**src/rtl/pusha_popa_sequencer.sv**
```systemverilog
// Multi-cycle PUSHA/POPA sequencer: walks the eight 16-bit registers through a
// registered-read register file and a handshaked stack memory port, then updates SP.
module pusha_popa_sequencer (
    input  logic        clk,
    input  logic        reset,
    input  logic        start,
    input  logic        is_pop,
    input  logic [15:0] sp_in,
    output logic        busy,
    output logic        done,
    output logic [2:0]  rd_sel,
    input  logic [15:0] rd_val,
    output logic [2:0]  wr_sel,
    output logic [15:0] wr_val,
    output logic        wr_en,
    output logic        is_8_bit,
    output logic        mem_access,
    output logic        mem_wr_en,
    output logic [15:0] mem_addr,
    output logic [15:0] mem_wr_data,
    input  logic [15:0] mem_rd_data,
    input  logic        mem_ack
);

    typedef enum logic [2:0] {
        IDLE, RD_ISSUE, RD_CAPTURE, MEM, REG_WR, SP_WR, DONE
    } state_t;

    state_t      state, state_nxt;
    logic        op_pop;
    logic [2:0]  index;
    logic [15:0] sp_orig;
    logic [15:0] data;

    // Slot k: push writes below SP at sp-2(k+1), pop reads upward from sp+2k (mod 2^16).
    function automatic logic [15:0] slot_addr(input logic pop, input logic [15:0] base,
                                              input logic [2:0] k);
        logic [15:0] off;
        off = {12'd0, k, 1'b0};
        return pop ? base + off : base - off - 16'd2;
    endfunction

    always_ff @(posedge clk or negedge reset) begin
        if (!reset) state <= IDLE;
        else        state <= state_nxt;
    end

    always_comb begin
        state_nxt = state;
        case (state)
            IDLE:       if (start) state_nxt = is_pop ? MEM : RD_ISSUE;
            RD_ISSUE:   state_nxt = RD_CAPTURE;
            RD_CAPTURE: state_nxt = MEM;
            MEM: begin
                if (mem_ack) begin
                    if (!op_pop)          state_nxt = (index == 3'd7) ? SP_WR : RD_ISSUE;
                    else if (index == 3'd4) state_nxt = MEM;
                    else                  state_nxt = REG_WR;
                end
            end
            REG_WR:     state_nxt = (index == 3'd0) ? SP_WR : MEM;
            SP_WR:      state_nxt = DONE;
            DONE:       state_nxt = IDLE;
            default:    state_nxt = IDLE;
        endcase
    end

    always_ff @(posedge clk or negedge reset) begin
        if (!reset) begin
            op_pop  <= 1'b0;
            index   <= 3'd0;
            sp_orig <= 16'd0;
            data    <= 16'd0;
        end else begin
            case (state)
                IDLE: begin
                    if (start) begin
                        op_pop  <= is_pop;
                        sp_orig <= sp_in;
                        index   <= is_pop ? 3'd7 : 3'd0;
                    end
                end
                RD_CAPTURE: data <= (index == 3'd4) ? sp_orig : rd_val;
                MEM: begin
                    if (mem_ack) begin
                        if (op_pop) begin
                            data <= mem_rd_data;
                            // The popped SP slot has no REG_WR, so step past it here.
                            if (index == 3'd4) index <= index - 3'd1;
                        end else if (index != 3'd7) begin
                            index <= index + 3'd1;
                        end
                    end
                end
                REG_WR: if (index != 3'd0) index <= index - 3'd1;
                default: ;
            endcase
        end
    end

    always_comb begin
        busy        = (state != IDLE);
        done        = 1'b0;
        rd_sel      = 3'd0;
        wr_sel      = 3'd0;
        wr_val      = 16'd0;
        wr_en       = 1'b0;
        mem_access  = 1'b0;
        mem_wr_en   = 1'b0;
        mem_addr    = 16'd0;
        mem_wr_data = 16'd0;
        case (state)
            RD_ISSUE: rd_sel = index;
            MEM: begin
                mem_access  = 1'b1;
                mem_wr_en   = !op_pop;
                mem_addr    = slot_addr(op_pop, sp_orig, op_pop ? ~index : index);
                mem_wr_data = op_pop ? 16'd0 : data;
            end
            REG_WR: begin
                wr_en  = 1'b1;
                wr_sel = index;
                wr_val = data;
            end
            SP_WR: begin
                wr_en  = 1'b1;
                wr_sel = 3'd4;
                wr_val = op_pop ? sp_orig + 16'd16 : sp_orig - 16'd16;
            end
            DONE: done = 1'b1;
            default: ;
        endcase
    end

    assign is_8_bit = 1'b0;

endmodule
```
**config.mk**
```make
export PLATFORM = asap7
export DESIGN_NAME = pusha_popa_sequencer
export DESIGN_NICKNAME = d
export VERILOG_FILES = /design/src/rtl/pusha_popa_sequencer.sv
export SDC_FILE = /design/constraint.sdc
export NUM_CORES = 1
export LEC_CHECK = 0
export ABC_CLOCK_PERIOD_IN_PS = 1052
export BUFFER_PORTS_ARGS = -buffer_cell BUFx2_ASAP7_75t_R
export CAP_MARGIN = 40
export CORE_UTILIZATION = 40
export CORNER = WC
export DETAILED_ROUTE_END_ITERATION = 8
export PLACE_DENSITY = 0.66
export SLEW_MARGIN = 25
export SYNTH_ARGS = -nofsm -noshare
export SYNTH_HDL_FRONTEND = slang
export SYNTH_SLANG_ARGS = --single-unit
export TNS_END_PERCENT = 100
```
**constraint.sdc**
```tcl
# times in ps, capacitances in fF
create_clock -name clk -period 1052 [get_ports clk]
set_input_delay 263 -clock clk [delete_from_list [all_inputs] [get_ports clk]]
set_output_delay 263 -clock clk [all_outputs]
set_load 5 [all_outputs]
```
# Word level (Yosys, flattened, before mapping)
# Cells that the tools add are included.
# word_totals
reg_bits	39
in_bits	53
output_inout_bits	60
wordCells	73
# op_classes
addsub	7
n_eq_ne	15
muxes	33
bitwise_logic	1
n_reduce_logical	12
# ops
operator	count
2-to-1 mux 16 bit	8
case mux 16 bit (2 select lines)	2
2-to-1 mux 3 bit	15
case mux 3 bit (6 select lines)	1
adder 16 x 4 -> 16 bit	1
adder 16 x 5 -> 16 bit, second input constant	1
subtractor 16 x 2 -> 16 bit, second input constant	1
subtractor 16 x 4 -> 16 bit	1
subtractor 16 x 5 -> 16 bit, second input constant	1
equality test 3 bit, second input constant	5
!= test 3 bit, second input constant	3
case mux 3 bit (3 select lines)	1
nonzero test 3 bit	3
!= test 2 bit, second input constant	4
equality test 3 x 2 -> 1 bit, second input constant	2
logical NOT 3 bit	2
case mux 3 bit (2 select lines)	1
AND reduction 6 bit	1
2-to-1 mux 1 bit	4
AND reduction 2 bit	2
adder 3 x 1 -> 3 bit, second input constant	1
equality test 3 x 1 -> 1 bit, second input constant	1
inverter 3 bit	1
AND reduction 3 bit	1
5 further kinds	5

# Logic depth before layout (Yosys ltp)
# Gate-level depths: netlist of the first run.
# depth
word_depth	6
ltp_mapped	13
ltp_nobuf	10

# Worst setup path after synthesis of the first run
# No wires, ideal clock.
# synth_timing
kind	register to output
startpoint	register op_pop
endpoint	output wr_val[14]
arrival_ps	633.8
required_time_ps	789.0
path_slack_ps	155.2
stages_incl_launch_ff	14
n_path_buf	4
cell_sequence	DFFASRHQNx1 BUFx6f INVx4 BUFx3 BUFx2 FAx1 INVx1 OR4x1 AO22x1 OR4x1 AO21x1 XNOR2x1 OA211x2 BUFx2
# synth_via
elab_chain_len	2
# synth_lines
element	line	text
start: declaration	30	logic op_pop;
start signal: assignment	78	op_pop <= is_pop;
2-to-1 mux 16 bit	128	wr_val = op_pop ? sp_orig + 16'd16 : sp_orig - 16'd16;
case mux 16 bit (2 select lines)	112	case (state)
end: declaration	14	output logic [15:0] wr_val,
# No other way between the ends.

# Final worst setup path of the first run
# layout_timing
startpoint	register op_pop
endpoint	output mem_addr[4]
# layout_via
elab_chain_len	5
elab_cells_between_ends	6
classes_between	3 x add/sub; 3 x mux
# layout_lines
element	line	text
2-to-1 mux 3 bit	117	mem_addr = slot_addr(op_pop, sp_orig, op_pop ? ~index : index);
subtractor 16 x 4 -> 16 bit	40	return pop ? base + off : base - off - 16'd2;
subtractor 16 x 2 -> 16 bit	40	
2-to-1 mux 16 bit (*)	40	
2-to-1 mux 16 bit (*)	112	
end: declaration	19	output logic [15:0] mem_addr,
# Mark *: on every way between the ends. The rest lies on a longest branch, timed or not.

==> results of run 1 <==
## stage by stage
stage               instance area [sq um]  utilization (%)
floorplan                            66.1                -
CTS                                  72.6             46.3
finish                               73.7             47.0
detailed placement                   72.1             45.9
global placement                     72.1             45.9
global route                         73.7             47.0
## layout make-up
type,instances,area share (%)
multi-input combinational,405,57.8
sequential,39,20.1
timing repair buffer,125,13.2
tap,92,3.64
tie,40,2.37
inverter,33,2.12
clock buffer,6,0.791
## sequential cells by signal, indices dropped and copies added (netlist names)
signal,count
op_pop,1
state,3
sp_orig,16
data,16
index,3
## synth_stat cells, drive strengths merged (8+ instances only)
library cell  number
AO21              83
NOR2              80
BUF               64
DFFASRHQN         39
INV               33
AND3              26
AND2              25
NAND2             25
OA21              21
XNOR2             20
OA211             19
OA22              16
OR3               13
AND4               9
OR4                8
## kinds of logic after synthesis
kind of cell / Yosys count / share of synthesized area, %
simple gates: 198 / 28.0
buf+inv: 97 / 10.8
xor+xnor: 27 / 6.77
fa+ha+maj: 2 / 0.634
flops: 39 / 22.9
compound gates: 178 / 30.7
other cells: 2 / 0.136
## critical path, stage by stage (launching register included)
cell         delay, ps
DFFASRHQNx1        147
BUFx3              109
XOR2x2              60
NAND2x1             25
FAx1                55
XOR2x2              61
AND2x2              30
AO31x2              36
XNOR2x2             52
AND2x2              30
BUFx2               41
## worst max path at each step
stage	depth (start not counted)	to	start
floorplan	13	wr_val[14]	op_pop$_DFFE_PN0P_
finish	10	mem_addr[4]	op_pop$_DFFE_PN0P_
global route	10	mem_addr[4]	op_pop$_DFFE_PN0P_
global placement	10	mem_addr[4]	op_pop$_DFFE_PN0P_
CTS	10	mem_addr[4]	op_pop$_DFFE_PN0P_
detailed placement	10	mem_addr[4]	op_pop$_DFFE_PN0P_
## layer usage
layer / up-vias / global-route usage [%] / wire length [um]
M3: 342 / 16.3 / 700
M5: 0 / 2.46 / 63
M4: 55 / 2.94 / 180
M1: 2028 / - / -
M6: 0 / 0 / 0
M2: 2862 / 21.5 / 628
M7: - / 0 / 0
## cells in the final DEF (no fill, tap or decap), types with 3 or more instances in the layout
| master | Yosys | final |
|---|---|---|
| AND2x2 | 25 | 25 |
| AND3x1 | 26 | 26 |
| AND4x1 | 9 | 9 |
| AO21x1 | 80 | 80 |
| AO21x2 | 3 | 3 |
| AO22x1 | 5 | 5 |
| AO31x2 | 3 | 3 |
| AO32x1 | 5 | 5 |
| AOI21x1 | 7 | 7 |
| AOI221x1 | 3 | 3 |
| BUFx10 | 0 | 3 |
| BUFx2 | 47 | 119 |
| BUFx4 | 0 | 5 |
| BUFx6f | 8 | 3 |
| DFFASRHQNx1 | 39 | 39 |
| INVx1 | 28 | 28 |
| INVx2 | 3 | 3 |
| NAND2x1 | 24 | 24 |
| NOR2x1 | 79 | 79 |
| NOR3x1 | 3 | 3 |
| OA211x2 | 19 | 19 |
| OA21x2 | 21 | 21 |
| OA22x2 | 16 | 16 |
| OAI21x1 | 5 | 5 |
| OR2x2 | 6 | 6 |
| OR3x1 | 13 | 13 |
| OR4x1 | 8 | 8 |
| TIEHIx1 | 1 | 39 |
| XNOR2x2 | 18 | 18 |
| XOR2x2 | 7 | 7 |
## power groups by stage
stage          Sequential, mW  Combinational (mW)  Clock (mW)
6_report                0.104               0.352      0.0183
5_1_grt                 0.107               0.369      0.0200
4_1_cts                 0.104               0.348      0.0186
3_5_place_dp            0.105               0.347           0
3_3_place_gp            0.104               0.344           0
2_1_floorplan          0.0768               0.343           0
==> results_dict.tcl, run 1 <==
set metrics [dict create \
    dp_cells 728 \
    numCtsBuffers 5 \
    syn_area_sq_um 64.4 \
    hpwl_mm 1.19 \
    leakagePower_nw 810 \
    multiInputGateArea_sq_um 42.6 \
    worstReg2RegEnd "data[8]$_DFFE_PN0P_" \
    drc 0 \
    grt_pass1_vias 4806 \
    cts_root_buffer "BUFx4" \
    firstDrtPassIters 4 \
    slew_viol_final 0 \
    cts_tree "done" \
    hold_buffers 0 \
    place_ws_ps 149 \
    wl_per_cell_um 2.13 \
    synth_area_leaders "DFFASRHQNx1 23%, AO21x1 11%, NOR2x1 11%" \
    gp_congestion 0.587 \
    post_synth.cell_area_avg_sq_um 0.119 \
    drive_gt1_share_pct 40.0 \
    clock_path_buffers 2 \
    clkSinkCount 39 \
    vias 5287 \
    comb_power_share_pct 74.2 \
    synth_top_cell_by_area "DFFASRHQNx1" \
    crit_fanout 30 \
    finalSetupViolCount 0 \
    fmax_ghz 1.00 \
    maxCapViolCount 0 \
    insertedDiodeCount 0 \
    final_cells 740 \
    yosys_warnings 1 \
    finalHoldViolCount 0 \
    path_clk_slew_ps 33 \
    synth_flop_cell "DFFASRHQNx1" \
    post_cts_resized 0 \
    ir_drop_mv 1.49 \
    r2r-start "state[0]$_DFFE_PN0P_" \
    regArea_sq_um 14.8 \
    fp.dieArea_sq_um 216 \
    rsz0062_at_grt "no" \
    synthCells 543 \
    wl_mm 1.57 \
    power.total_uw 475 \
    io_pins 113 \
    ys_types 45 \
    end_kind "output port" \
    slew_headroom_pct 30.9 \
    viasPerCell 7.14 \
    finalCritPeriodShare_pct 94.8 \
    rrSetupSlack_ps 347 \
    hold_path.class "flop to flop" \
    htree_levels 2 \
    portBuffers 111 \
    tns_ps 0 \
    worst_pin_slew_ps 221 \
    track_usage_pct 8.82 \
    cp.required_ps 789 \
    sw_frac_of_total_pct 48.8 \
    reg2reg_depth 8 \
    synthArstFlopShare_pct 100 \
    antenna_left 0 \
    hp-start "data[15]$_DFFE_PN0P_" \
    holdPathStages 2 \
    grt_pass1_wl_mm 2.43 \
    clockPowerShare_pct 3.9 \
    grt_start_max_net_pins 40 \
    status "finished clean" \
    p_int_uw 242 \
    clock_latency_ps 83 \
    crit_arrival_ps 735 \
    std_cell_rows 46 \
    hold_slack_ps 115 \
    fillers 883 \
    start_util_pct 41.1 \
    fin_nets 704 \
    critPathLaunchType "flop" \
    core_sq_um 157 \
    power.switching_uw 232 \
    die_x_um 14.7 \
    ys_ff_latch 39 \
    worst-setup-path-type "flop to output port" \
    cts_setup_buffers 0 \
    fin_ws_ps 54.4 \
    die_h_um 14.7 \
    synth_top_area_share_pct 22.9 \
    power_frac_seq_pct 21.9 \
    hold_end "data[15]$_DFFE_PN0P_" \
    powerDensity_nw_per_um2 6440 \
    overflow 0 \
    drtIter0Drc 194 \
    clock_skew_ps 4.43 \
    fin_crit_ps 998 \
    area_growth_pct 14.4 \
    yosysSeqAreaShare_pct 22.9 \
]
(Power assumes the default switching activity.)
==> run 2, diff against run 1 <==
- MAX_ROUTING_LAYER: not set -> M5
==> run 2 against run 1 <==
Effect of this change:
- die area unchanged
- core utilization up 0.61 points
- count of clock-buffer cells in the layout up 2
- global-route usage up 2.9 points
- largest cell class unchanged
- first-iteration DRC count down 18%
- critical path type unchanged
- clock skew up 2.1 ps
- clock power up 31%
- sequential share of layout area down 0.26 points
==> results_dict.tcl, run 2 (same netlist as run 1, synthesis figures left out) <==
set metrics [dict create \
    status "finished clean" \
    ir_drop_mv 1.53 \
    cts_tree "done" \
    wl_m4_um 166 \
    wl_mm 1.61 \
    worstPathCellList "BUFx3 -> XOR2x2 -> NAND2x1 -> FAx1 -> XOR2x2 -> AND2x2 -> AO31x2 -> XNOR2x2 -> AND2x2 -> BUFx2" \
    crit_buf_inv 2 \
    crit_arrival_ps 738 \
    regArea_sq_um 14.8 \
    clock_path_buffers 2 \
    leakagePower_nw 832 \
    drive_gt1_share_pct 40.4 \
    antenna_left 0 \
    finalSetupViolCount 0 \
    start_util_pct 41.1 \
    fp.dieArea_sq_um 216 \
    slew_headroom_pct 30.6 \
    wl_per_cell_um 2.16 \
    mostFrequentLayoutCells "119 x BUFx2, 80 x AO21x1, 79 x NOR2x1" \
    hold_slack_ps 115 \
    finalCritPeriodShare_pct 95.2 \
    numCtsBuffers 5 \
    cpPeakStageDelay_ps 149 \
    end_kind "output port" \
    fin_ws_ps 50.9 \
    reg_top3 "data x16, sp_orig x16" \
    rsz0062_at_grt "no" \
    fin_nets 707 \
    place_ws_ps 149 \
    drc 0 \
    cts_root_buffer "BUFx4" \
    crit_fanout 30 \
    grt_pass1_wl_mm 2.48 \
    gp_congestion 0.614 \
    hold_path.class "flop to flop" \
    vias 5311 \
    critPathLaunchType "flop" \
    worst-setup-path-type "flop to output port" \
    routed-wl-m3_um 727 \
    cpLargestDelayFamily "XOR/XNOR gates" \
    dpl_cell_area_sq_um 72.1 \
    overflow 0 \
    finalHoldViolCount 0 \
    area_growth_pct 15.9 \
    hold_buffers 0 \
    die_x_um 14.7 \
    cp.required_ps 789 \
    std_cell_rows 46 \
    clkSinkCount 39 \
    fillers 846 \
    portBuffers 111 \
    die_h_um 14.7 \
    fmax_ghz 0.999 \
    clock_latency_ps 86 \
    viasPerCell 7.13 \
    post_cts_resized 0 \
    worst_pin_slew_ps 222 \
    firstDrtPassIters 4 \
    insertedDiodeCount 0 \
    grt_start_max_net_pins 40 \
    tns_ps 0 \
    wl_m2_um 652 \
    core_sq_um 157 \
    layout_commonest_cell "BUFx2" \
    fin_crit_ps 1001 \
    path_clk_slew_ps 37 \
    slew_viol_final 0 \
    final_cell_area_sq_um 74.6 \
    grt_pass1_vias 4830 \
    track_usage_pct 11.7 \
    multiInputGateArea_sq_um 42.6 \
    powerDensity_nw_per_um2 6520 \
    cts_setup_buffers 0 \
    maxCapViolCount 0 \
    io_pins 113 \
    htree_levels 2 \
    slowest_stage "DFFASRHQNx1" \
    hpwl_mm 1.20 \
    clock_skew_ps 6.57 \
    drtIter0Drc 160 \
]
[run 2: cell types whose count changed in the layout (fill, tap and decap cells not counted), sizes merged]
cell,change
BUF,+5
[run 2: worst paths after layout]
check                                          end  slack (ps)                 start  cells past startpoint
setup / recovery                       mem_addr[4]          51    op_pop$_DFFE_PN0P_                     10
hold / removal                 data[4]$_DFFE_PN0P_         115   data[4]$_DFFE_PN0P_                      2
setup reg to reg               data[8]$_DFFE_PN0P_         343  state[0]$_DFFE_PN0P_                      9
max in group asynchronous  sp_orig[10]$_DFFE_PN0P_         712                 reset                      2
hold reg to reg                data[4]$_DFFE_PN0P_         115   data[4]$_DFFE_PN0P_                      2
min in group asynchronous      data[2]$_DFFE_PN0P_         175                 reset                      1
[run 2: cell type report]
class	count	share of cell area [%]
Tap cell	92	3.59
Tie cell	40	2.34
Timing Repair Buffer	128	13.9
Sequential cell	39	19.8
Clock buffer	8	1.25
Multi-Input combinational cell	405	57.1
Inverter	33	2.09
[run 2: per-stage QoR]
step / power, mW / cells / utilization (%)
floorplan: 0.420 / 581 / -
global placement: 0.448 / 728 / 45.9
detailed placement: 0.452 / 728 / 45.9
CTS: 0.477 / 736 / 46.5
global route: 0.507 / 745 / 47.6
finish: 0.487 / 745 / 47.6
[run 2: worst register-to-register path: stages (launching register included)]
cell         delay [ps]
DFFASRHQNx1         170
OR3x1                80
INVx2                21
BUFx10               41
BUFx6f               38
BUFx6f               37
NAND2x2              48
OA211x2             168
NOR2x1               44
AO21x1               32
[run 2: per-layer routing]
metal | GRT usage [%] | share of wire [%] | vias to the layer above
M7 | - | 0 | -
M6 | - | 0 | 0
M5 | 2.27 | 3.7 | 0
M4 | 2.55 | 10 | 68
M3 | 16.7 | 45 | 347
M2 | 22.2 | 41 | 2861
M1 | - | - | 2035
[run 2: report_power, final]
part           leakage [nW]  internal, mW  switching, mW
logic                   725         0.179          0.179
registers              91.5        0.0599         0.0442
clock network          15.8        0.0124         0.0114
total                   832         0.251          0.234
